`src/rtl/mc_ctrl_pkg.sv`:
```
`default_nettype none
// ============================================================================
// Module   : mc_pkg
// Brief    : Shared types and constants for the multicycle control sequencer.
// Revision : 1.0
// ============================================================================
package mc_pkg;

    typedef enum logic [2:0] {
        IC_ALU     = 3'd0,
        IC_LOAD    = 3'd1,
        IC_STORE   = 3'd2,
        IC_BRANCH  = 3'd3,
        IC_JUMP    = 3'd4,
        IC_MULDIV  = 3'd5,
        IC_ILLEGAL = 3'd7
    } iclass_t;

    typedef enum logic [2:0] {
        ST_RST_IDLE = 3'd0,
        ST_FETCH    = 3'd1,
        ST_DECODE   = 3'd2,
        ST_EXEC     = 3'd3,
        ST_MD_WAIT  = 3'd4,
        ST_MEM      = 3'd5,
        ST_WB       = 3'd6
    } state_t;

    localparam logic [1:0]  PCSRC_PC4 = 2'd0;
    localparam logic [1:0]  PCSRC_BR  = 2'd1;
    localparam logic [1:0]  PCSRC_J   = 2'd2;
    localparam logic [31:0] RESET_PC  = 32'h0040_0000;

    // Encoding 6 (and anything else unlisted) decodes as ILLEGAL.
    function automatic iclass_t decode_class(input logic [2:0] code);
        case (code)
            3'd0:    return IC_ALU;
            3'd1:    return IC_LOAD;
            3'd2:    return IC_STORE;
            3'd3:    return IC_BRANCH;
            3'd4:    return IC_JUMP;
            3'd5:    return IC_MULDIV;
            default: return IC_ILLEGAL;
        endcase
    endfunction

endpackage
`default_nettype wire

```
`src/rtl/mc_ctrl_if.sv`:
```
`default_nettype none
// ============================================================================
// Module   : mc_ctrl_if
// Brief    : Decoder/datapath-facing signal bundle of the control sequencer.
// Revision : 1.0
// ============================================================================
interface mc_ctrl_if;
    logic [2:0]  iclass;
    logic        br_taken;
    logic        md_busy;
    logic        pc_write;
    logic        pc_read;
    logic [1:0]  pc_src;
    logic        ir_write;
    logic        ab_write;
    logic        aluout_write;
    logic        rf_write;
    logic        mem_read;
    logic        mem_write;
    logic        md_start;
    logic        md_err;
    logic        ill_instr;
    logic [31:0] retired;
    logic [2:0]  state;

    modport slave (
        input  iclass, br_taken, md_busy,
        output pc_write, pc_read, pc_src, ir_write, ab_write, aluout_write,
               rf_write, mem_read, mem_write, md_start, md_err, ill_instr,
               retired, state
    );

    modport master (
        output iclass, br_taken, md_busy,
        input  pc_write, pc_read, pc_src, ir_write, ab_write, aluout_write,
               rf_write, mem_read, mem_write, md_start, md_err, ill_instr,
               retired, state
    );
endinterface
`default_nettype wire

```
`src/rtl/mc_ctrl_out.sv`:
```
`default_nettype none
// ============================================================================
// Module   : mc_ctrl_out
// Brief    : Combinational state/class to strobe decoder, incl. retire event.
// Revision : 1.0
// ============================================================================
module mc_ctrl_out
    import mc_pkg::*;
(
    input  var state_t    i_state,
    input  var iclass_t   i_class,
    input  wire logic     i_br_taken,
    input  wire logic     i_md_busy,
    input  wire logic     i_md_last,
    output logic          o_pc_write,
    output logic          o_pc_read,
    output logic [1:0]    o_pc_src,
    output logic          o_ir_write,
    output logic          o_ab_write,
    output logic          o_aluout_write,
    output logic          o_rf_write,
    output logic          o_mem_read,
    output logic          o_mem_write,
    output logic          o_md_start,
    output logic          o_md_err,
    output logic          o_ill_instr,
    output logic          o_retire
);

    always_comb begin
        o_pc_write     = 1'b0;
        o_pc_read      = (i_state != ST_RST_IDLE);
        o_pc_src       = PCSRC_PC4;
        o_ir_write     = 1'b0;
        o_ab_write     = 1'b0;
        o_aluout_write = 1'b0;
        o_rf_write     = 1'b0;
        o_mem_read     = 1'b0;
        o_mem_write    = 1'b0;
        o_md_start     = 1'b0;
        o_md_err       = 1'b0;
        o_ill_instr    = 1'b0;
        o_retire       = 1'b0;
        case (i_state)
            ST_FETCH: begin
                o_mem_read = 1'b1;
                o_ir_write = 1'b1;
                o_pc_write = 1'b1;
            end
            ST_DECODE: begin
                o_ab_write = 1'b1;
                if (i_class == IC_JUMP) begin
                    o_pc_write = 1'b1;
                    o_pc_src   = PCSRC_J;
                    o_retire   = 1'b1;
                end else if (i_class == IC_ILLEGAL) begin
                    o_ill_instr = 1'b1;
                    o_retire    = 1'b1;
                end
            end
            ST_EXEC: begin
                o_aluout_write = 1'b1;
                if (i_class == IC_BRANCH) begin
                    o_pc_write = i_br_taken;
                    o_pc_src   = PCSRC_BR;
                    o_retire   = 1'b1;
                end else if (i_class == IC_MULDIV) begin
                    o_md_start = 1'b1;
                end
            end
            ST_MD_WAIT: begin
                // A busy drop on the last allowed cycle is a normal completion.
                if (!i_md_busy) begin
                    o_retire = 1'b1;
                end else if (i_md_last) begin
                    o_md_err = 1'b1;
                    o_retire = 1'b1;
                end
            end
            ST_MEM: begin
                if (i_class == IC_LOAD) begin
                    o_mem_read = 1'b1;
                end else begin
                    o_mem_write = 1'b1;
                    o_retire    = 1'b1;
                end
            end
            ST_WB: begin
                o_rf_write = 1'b1;
                o_retire   = 1'b1;
            end
            default: ;
        endcase
    end

endmodule
`default_nettype wire

```
`src/rtl/mc_ctrl.sv`:
```
`default_nettype none
// ============================================================================
// Module   : mc_ctrl
// Brief    : Multicycle MIPS control sequencer: state, timeout and retire regs.
// Revision : 1.0
// ============================================================================
module mc_ctrl
    import mc_pkg::*;
#(
    parameter int MD_TIMEOUT = 64
) (
    input  wire logic clk,
    input  wire logic rst,
    mc_ctrl_if.slave  bus
);

    localparam int CW = (MD_TIMEOUT > 1) ? $clog2(MD_TIMEOUT) : 1;
    localparam logic [CW-1:0] c_md_last = CW'(MD_TIMEOUT - 1);

    state_t          r_state;
    state_t          w_next;
    logic [CW-1:0]   r_md_cnt;
    logic [31:0]     r_retired;
    iclass_t         w_class;
    logic            w_md_last;
    logic            w_retire;

    assign w_class   = decode_class(bus.iclass);
    assign w_md_last = (r_md_cnt == c_md_last);

    always_ff @(posedge clk or negedge rst) begin
        if (!rst) begin
            r_state <= ST_RST_IDLE;
        end else begin
            r_state <= w_next;
        end
    end

    always_comb begin
        w_next = r_state;
        case (r_state)
            ST_RST_IDLE: w_next = ST_FETCH;
            ST_FETCH:    w_next = ST_DECODE;
            ST_DECODE: begin
                if (w_class == IC_JUMP || w_class == IC_ILLEGAL) w_next = ST_FETCH;
                else                                             w_next = ST_EXEC;
            end
            ST_EXEC: begin
                case (w_class)
                    IC_LOAD, IC_STORE: w_next = ST_MEM;
                    IC_ALU:            w_next = ST_WB;
                    IC_MULDIV:         w_next = ST_MD_WAIT;
                    default:           w_next = ST_FETCH;
                endcase
            end
            ST_MD_WAIT: begin
                if (!bus.md_busy || w_md_last) w_next = ST_FETCH;
            end
            ST_MEM: w_next = (w_class == IC_LOAD) ? ST_WB : ST_FETCH;
            ST_WB:  w_next = ST_FETCH;
            default: w_next = ST_RST_IDLE;
        endcase
    end

    always_ff @(posedge clk or negedge rst) begin
        if (!rst) begin
            r_md_cnt <= '0;
        end else if (r_state == ST_EXEC) begin
            r_md_cnt <= '0;
        end else if (r_state == ST_MD_WAIT && !w_md_last) begin
            r_md_cnt <= r_md_cnt + 1'b1;
        end
    end

    always_ff @(posedge clk or negedge rst) begin
        if (!rst) begin
            r_retired <= '0;
        end else if (w_retire) begin
            r_retired <= r_retired + 32'd1;
        end
    end

    mc_ctrl_out u_out (
        .i_state        (r_state),
        .i_class        (w_class),
        .i_br_taken     (bus.br_taken),
        .i_md_busy      (bus.md_busy),
        .i_md_last      (w_md_last),
        .o_pc_write     (bus.pc_write),
        .o_pc_read      (bus.pc_read),
        .o_pc_src       (bus.pc_src),
        .o_ir_write     (bus.ir_write),
        .o_ab_write     (bus.ab_write),
        .o_aluout_write (bus.aluout_write),
        .o_rf_write     (bus.rf_write),
        .o_mem_read     (bus.mem_read),
        .o_mem_write    (bus.mem_write),
        .o_md_start     (bus.md_start),
        .o_md_err       (bus.md_err),
        .o_ill_instr    (bus.ill_instr),
        .o_retire       (w_retire)
    );

    assign bus.retired = r_retired;
    assign bus.state   = r_state;

endmodule
`default_nettype wire

```
`src/flat_wrapper.sv`:
```
// flat-port wrapper written by rule: the top's interface ports become plain ports
module mc_ctrl_flat import mc_pkg::*;
#(
    parameter int MD_TIMEOUT = 64
)
  (clk, rst, bus_iclass, bus_br_taken, bus_md_busy, bus_pc_write, bus_pc_read, bus_pc_src, bus_ir_write, bus_ab_write, bus_aluout_write, bus_rf_write, bus_mem_read, bus_mem_write, bus_md_start, bus_md_err, bus_ill_instr, bus_retired, bus_state);
  mc_ctrl_if bus_i ();
  input  wire logic clk;
  input  wire logic rst;
  input wire logic [$bits(bus_i.iclass)-1:0] bus_iclass;
  input wire logic [$bits(bus_i.br_taken)-1:0] bus_br_taken;
  input wire logic [$bits(bus_i.md_busy)-1:0] bus_md_busy;
  output wire logic [$bits(bus_i.pc_write)-1:0] bus_pc_write;
  output wire logic [$bits(bus_i.pc_read)-1:0] bus_pc_read;
  output wire logic [$bits(bus_i.pc_src)-1:0] bus_pc_src;
  output wire logic [$bits(bus_i.ir_write)-1:0] bus_ir_write;
  output wire logic [$bits(bus_i.ab_write)-1:0] bus_ab_write;
  output wire logic [$bits(bus_i.aluout_write)-1:0] bus_aluout_write;
  output wire logic [$bits(bus_i.rf_write)-1:0] bus_rf_write;
  output wire logic [$bits(bus_i.mem_read)-1:0] bus_mem_read;
  output wire logic [$bits(bus_i.mem_write)-1:0] bus_mem_write;
  output wire logic [$bits(bus_i.md_start)-1:0] bus_md_start;
  output wire logic [$bits(bus_i.md_err)-1:0] bus_md_err;
  output wire logic [$bits(bus_i.ill_instr)-1:0] bus_ill_instr;
  output wire logic [$bits(bus_i.retired)-1:0] bus_retired;
  output wire logic [$bits(bus_i.state)-1:0] bus_state;
  assign bus_i.iclass = bus_iclass;
  assign bus_i.br_taken = bus_br_taken;
  assign bus_i.md_busy = bus_md_busy;
  assign bus_pc_write = bus_i.pc_write;
  assign bus_pc_read = bus_i.pc_read;
  assign bus_pc_src = bus_i.pc_src;
  assign bus_ir_write = bus_i.ir_write;
  assign bus_ab_write = bus_i.ab_write;
  assign bus_aluout_write = bus_i.aluout_write;
  assign bus_rf_write = bus_i.rf_write;
  assign bus_mem_read = bus_i.mem_read;
  assign bus_mem_write = bus_i.mem_write;
  assign bus_md_start = bus_i.md_start;
  assign bus_md_err = bus_i.md_err;
  assign bus_ill_instr = bus_i.ill_instr;
  assign bus_retired = bus_i.retired;
  assign bus_state = bus_i.state;
  mc_ctrl #(.MD_TIMEOUT(MD_TIMEOUT)) u_core (.clk(clk), .rst(rst), .bus(bus_i));
endmodule
```
`config.mk`:
```
export PLATFORM = asap7
export DESIGN_NAME = mc_ctrl_flat
export DESIGN_NICKNAME = d
export VERILOG_FILES = /design/src/rtl/mc_ctrl_pkg.sv /design/src/rtl/mc_ctrl_if.sv /design/src/rtl/mc_ctrl_out.sv /design/src/rtl/mc_ctrl.sv /design/src/flat_wrapper.sv
export SDC_FILE = /design/constraint.sdc
export NUM_CORES = 1
export LEC_CHECK = 0
export BUFFER_PORTS_ARGS = -buffer_cell BUFx2_ASAP7_75t_R
export CELL_PAD_IN_SITES_DETAIL_PLACEMENT = 1
export CELL_PAD_IN_SITES_GLOBAL_PLACEMENT = 2
export CORE_UTILIZATION = 36
export CORNER = TC
export CTS_BUF_LIST = BUFx16f_ASAP7_75t_R
export DETAILED_ROUTE_END_ITERATION = 7
export PLACE_DENSITY = 0.79
export SLEW_MARGIN = 5
export SYNTH_ARGS = -nofsm -noshare
export SYNTH_HDL_FRONTEND = slang
export SYNTH_SLANG_ARGS = --single-unit
```
`constraint.sdc`:
```
# times in ps, capacitances in fF
create_clock -name clk -period 400 [get_ports clk]
set_input_delay 20 -clock clk [delete_from_list [all_inputs] [get_ports clk]]
set_output_delay 20 -clock clk [all_outputs]
set_load 3 [all_outputs]
```
==> summary.md <==
| Metric | Value |
|---|---|
| Synth area leader | DFFASRHQNx1 |
| Slew @ Worst Pin | roughly 190 ps |
| Root Buffer | BUFx16f |
| Startpoint Class | flip-flop |
| Starting DRC count in detailed routing | 77 |
| Largest delay share family, worst path | simple AND/OR/NAND/NOR gates |
| Worst hold path type | in -> async |
| Post-layout net count | approximately 350 |
| Total congestion overflow | 0 |
| Min cycle time layout | roughly 360 ps |
| Most used DFF post-synth | DFFASRHQNx1 |
| Final WL | around 700 um |
| Worst Skew | about 3.2 ps |
| Ports | 55 |
| Int Power | ~320 uW |
| Num CTS Buffers | 5 |
| CTS Hold Bufs | 1 |
| CP Max Fanout | 15 |
| Switching Fraction | 0.388 |
| Post-DRT Antenna Nets | 0 |
| Skew-Pair Late Insertion Delay | between 40 and 50 ps |
| Total setup buffers inserted after CTS | 0 |
| Detail Route M4 WL | 52 um |
| IO buf count | between 50 and 60 |
| CP Cell Sequence | OR4x1, OR5x1, OR2x2, OR4x1, OR5x1, XNOR2x1 |
| Diodes inserted | 0 |
| Vias post-DR | about 2.6k |
| Fmax | between 2000 and 3000 MHz |
| Full die area | around 140 um2 |
| Worst path required time | about 420 ps |
| Crit-path slowest cell | DFFASRHQNx1 |
| Sequential cell area | around 16 um2 |
| Routability cong. | 0.531 |
| VDD IR max | approximately 3.5 mV |
| CP Capture Type | flip-flop |
| Std-Cell Rows | 35 |
| Initial Utilization | 0.372 |
| Worst Setup Path Type | reg -> reg |
| Leak | between 30 and 40 nW |
| Layout cell share with drive strength beyond 1 | 0.347 |
| Most frequent cell after synthesis | INVx1 |
| Crit-path max cell delay | about 66 ps |
| Clock sink total | 41 |
| Fill cell count | approximately 600 |
| Multi-input gate area | around 16 um2 |
| Worst EP arrival | around 380 ps |
| Async SR Flop Fraction | 1.00 |
| Final hold violations | 0 |
| Status | complete, no violations |
| CTS Buffer Depth | 2 |
| Yosys top cell area share | 0.458 |
| Die width | 11.7 um |
| Mean post-synth cell area | ~0.14 um2 |
| Yosys warnings | 1 |
| M3 WL | about 350 um |
| CTS tree | done |
| Fin crit share | 0.895 |
| Top post-synthesis cells by area | DFFASRHQNx1, XNOR2x2, OR4x1, OR3x1, INVx1 |
| Routed length per instance | approximately 1.7 um |
| Sequential area share after synthesis | 0.458 |
| FF-to-FF setup slack | approximately 42 ps |
| DIE HEIGHT | roughly 12 um |
| Number of global-route vias before repair | 2571 |
| Detailed-route DRC error count | 0 |
| Seq cells post-synth | 41 |
| Area Overhead vs Synth | 27.9% |
| PD cells | about 12000 nW/um2 |
| MaxCap Viol Count | 0 |
| Buf/Inv on CP | 0 |
| Final Max Tran Viols | 0 |
| Worst hold slack | between 6 and 7 ps |
| Combinational Power Share | 0.443 |
| Slew HR | 0.395 |
| H-Tree Depth | 2 |
| Post-synth top cells | INVx1, DFFASRHQNx1, OR3x1 |
| Cell area after synthesis | 34.0 um2 |
| Wire length on M2 | 271 um |
| Gates resized, CTS repair | 0 |
| Reg clk slew, reported paths | ~12 ps |
| Pre-Repair DR Iteration Count | 2 |
| Core area | 91.3 um2 |
| Detailed Place HPWL | ~530 um |
| Maximum number of pins on one net before global-route repair | 42 |
| Clock Power Share | 0.258 |
| First-pass GRT wire length | approximately 1.2 mm |
| Final setup fails | 0 |
| Sw Pwr | 206 uW |
| Total power | 530 uW |
| Yosys cell types | 26 |
| Drt via density | between 6 and 7 |
| Synthesized instance count | 240 |
| RSZ-0062 raised after global routing | false |
| Global Route Usage Sum | 0.0652 |
| Sequential share of power | 0.299 |
| TNS Setup | 0 ps |
[power by group through the flow]
stage          Combinational (mW)  Clock (mW)  Sequential (mW)
2_1_floorplan               0.180           0            0.152
6_report                    0.235       0.137            0.158
3_5_place_dp                0.237           0            0.160
5_1_grt                     0.247       0.142            0.160
3_3_place_gp                0.235           0            0.159
4_1_cts                     0.237       0.138            0.159
[metal layers]
metal	global-route usage	vias to the layer above	share of wire
M1	-	970	-
M2	0.139	1434	0.38
M3	0.132	119	0.49
M4	0.0241	41	0.074
M5	0.0243	0	0.047
M6	0	0	0
M7	0	-	0
[sequential cells by signal, indices dropped and copies added, names as in the netlist]
register,count
u_core.bus.retired,32
u_core.bus.state,3
u_core.r_md_cnt,6
[stage by stage]
| step | area (um2) | worst slack [ps] | util | instances |
|---|---|---|---|---|
| 3_5_place_dp | 41.6 | 42.9 | 0.455 | 401 |
| 3_3_place_gp | 41.6 | 51.1 | 0.455 | 401 |
| 2_1_floorplan | 35.7 | 60.0 | - | 280 |
| 6_report | 43.4 | 42.2 | 0.475 | 410 |
| 5_1_grt | 43.4 | 33.0 | 0.475 | 410 |
| 4_1_cts | 43.4 | 43.6 | 0.475 | 410 |
[layout by cell type, fill, tap and decap left out, drive strengths merged]
master / Yosys / final
XNOR2: 22 / 22
NOR2: 5 / 5
AO221: 1 / 1
TIEHI: 1 / 41
OA211: 1 / 1
INV: 45 / 48
OR5: 11 / 11
NAND2: 3 / 3
AOI22: 1 / 1
AND3: 10 / 10
AND2: 10 / 10
OR2: 6 / 6
DFFASRHQN: 41 / 41
BUF: 9 / 66
AO21: 6 / 6
XOR2: 2 / 2
OR3: 22 / 22
OAI21: 8 / 8
AND4: 3 / 3
OA21: 6 / 6
AOI21: 4 / 4
OR4: 21 / 21
AO32: 2 / 2
[area by class of cell]
cell class	count	area share
Clock inverter	3	0.00403
Tie cell	41	0.0413
Timing Repair Buffer	61	0.106
Inverter	45	0.0463
Tap cell	70	0.0470
Multi-Input combinational cell	144	0.361
Sequential cell	41	0.358
Clock buffer	5	0.0369
[worst paths after layout]
| kind | startpoint | to | cells past startpoint |
|---|---|---|---|
| worst min register to register | u_core.r_md_cnt[5] | u_core.r_md_cnt[5] | 1 |
| max in group asynchronous | rst | u_core.bus.retired[31] | 1 |
| worst max register to register | u_core.bus.retired[2] | u_core.bus.retired[31] | 6 |
| worst max-delay path | u_core.bus.retired[2] | u_core.bus.retired[31] | 6 |
| min in group clk | bus_iclass[1] | u_core.bus.state[0] | 3 |
| worst min-delay path | rst | u_core.bus.state[1] | 1 |
[cell families after synthesis]
family                    after synthesis  synth area share
DFF                                    41             0.458
xor gates and xnor gates               24             0.114
AOI/OAI and AO/OA                      29            0.0936
and+or+nand+nor                        91             0.254
buffers and inverters                  54            0.0794
other                                   1           0.00129
No activity file was read; power rests on OpenSTA's default activity.
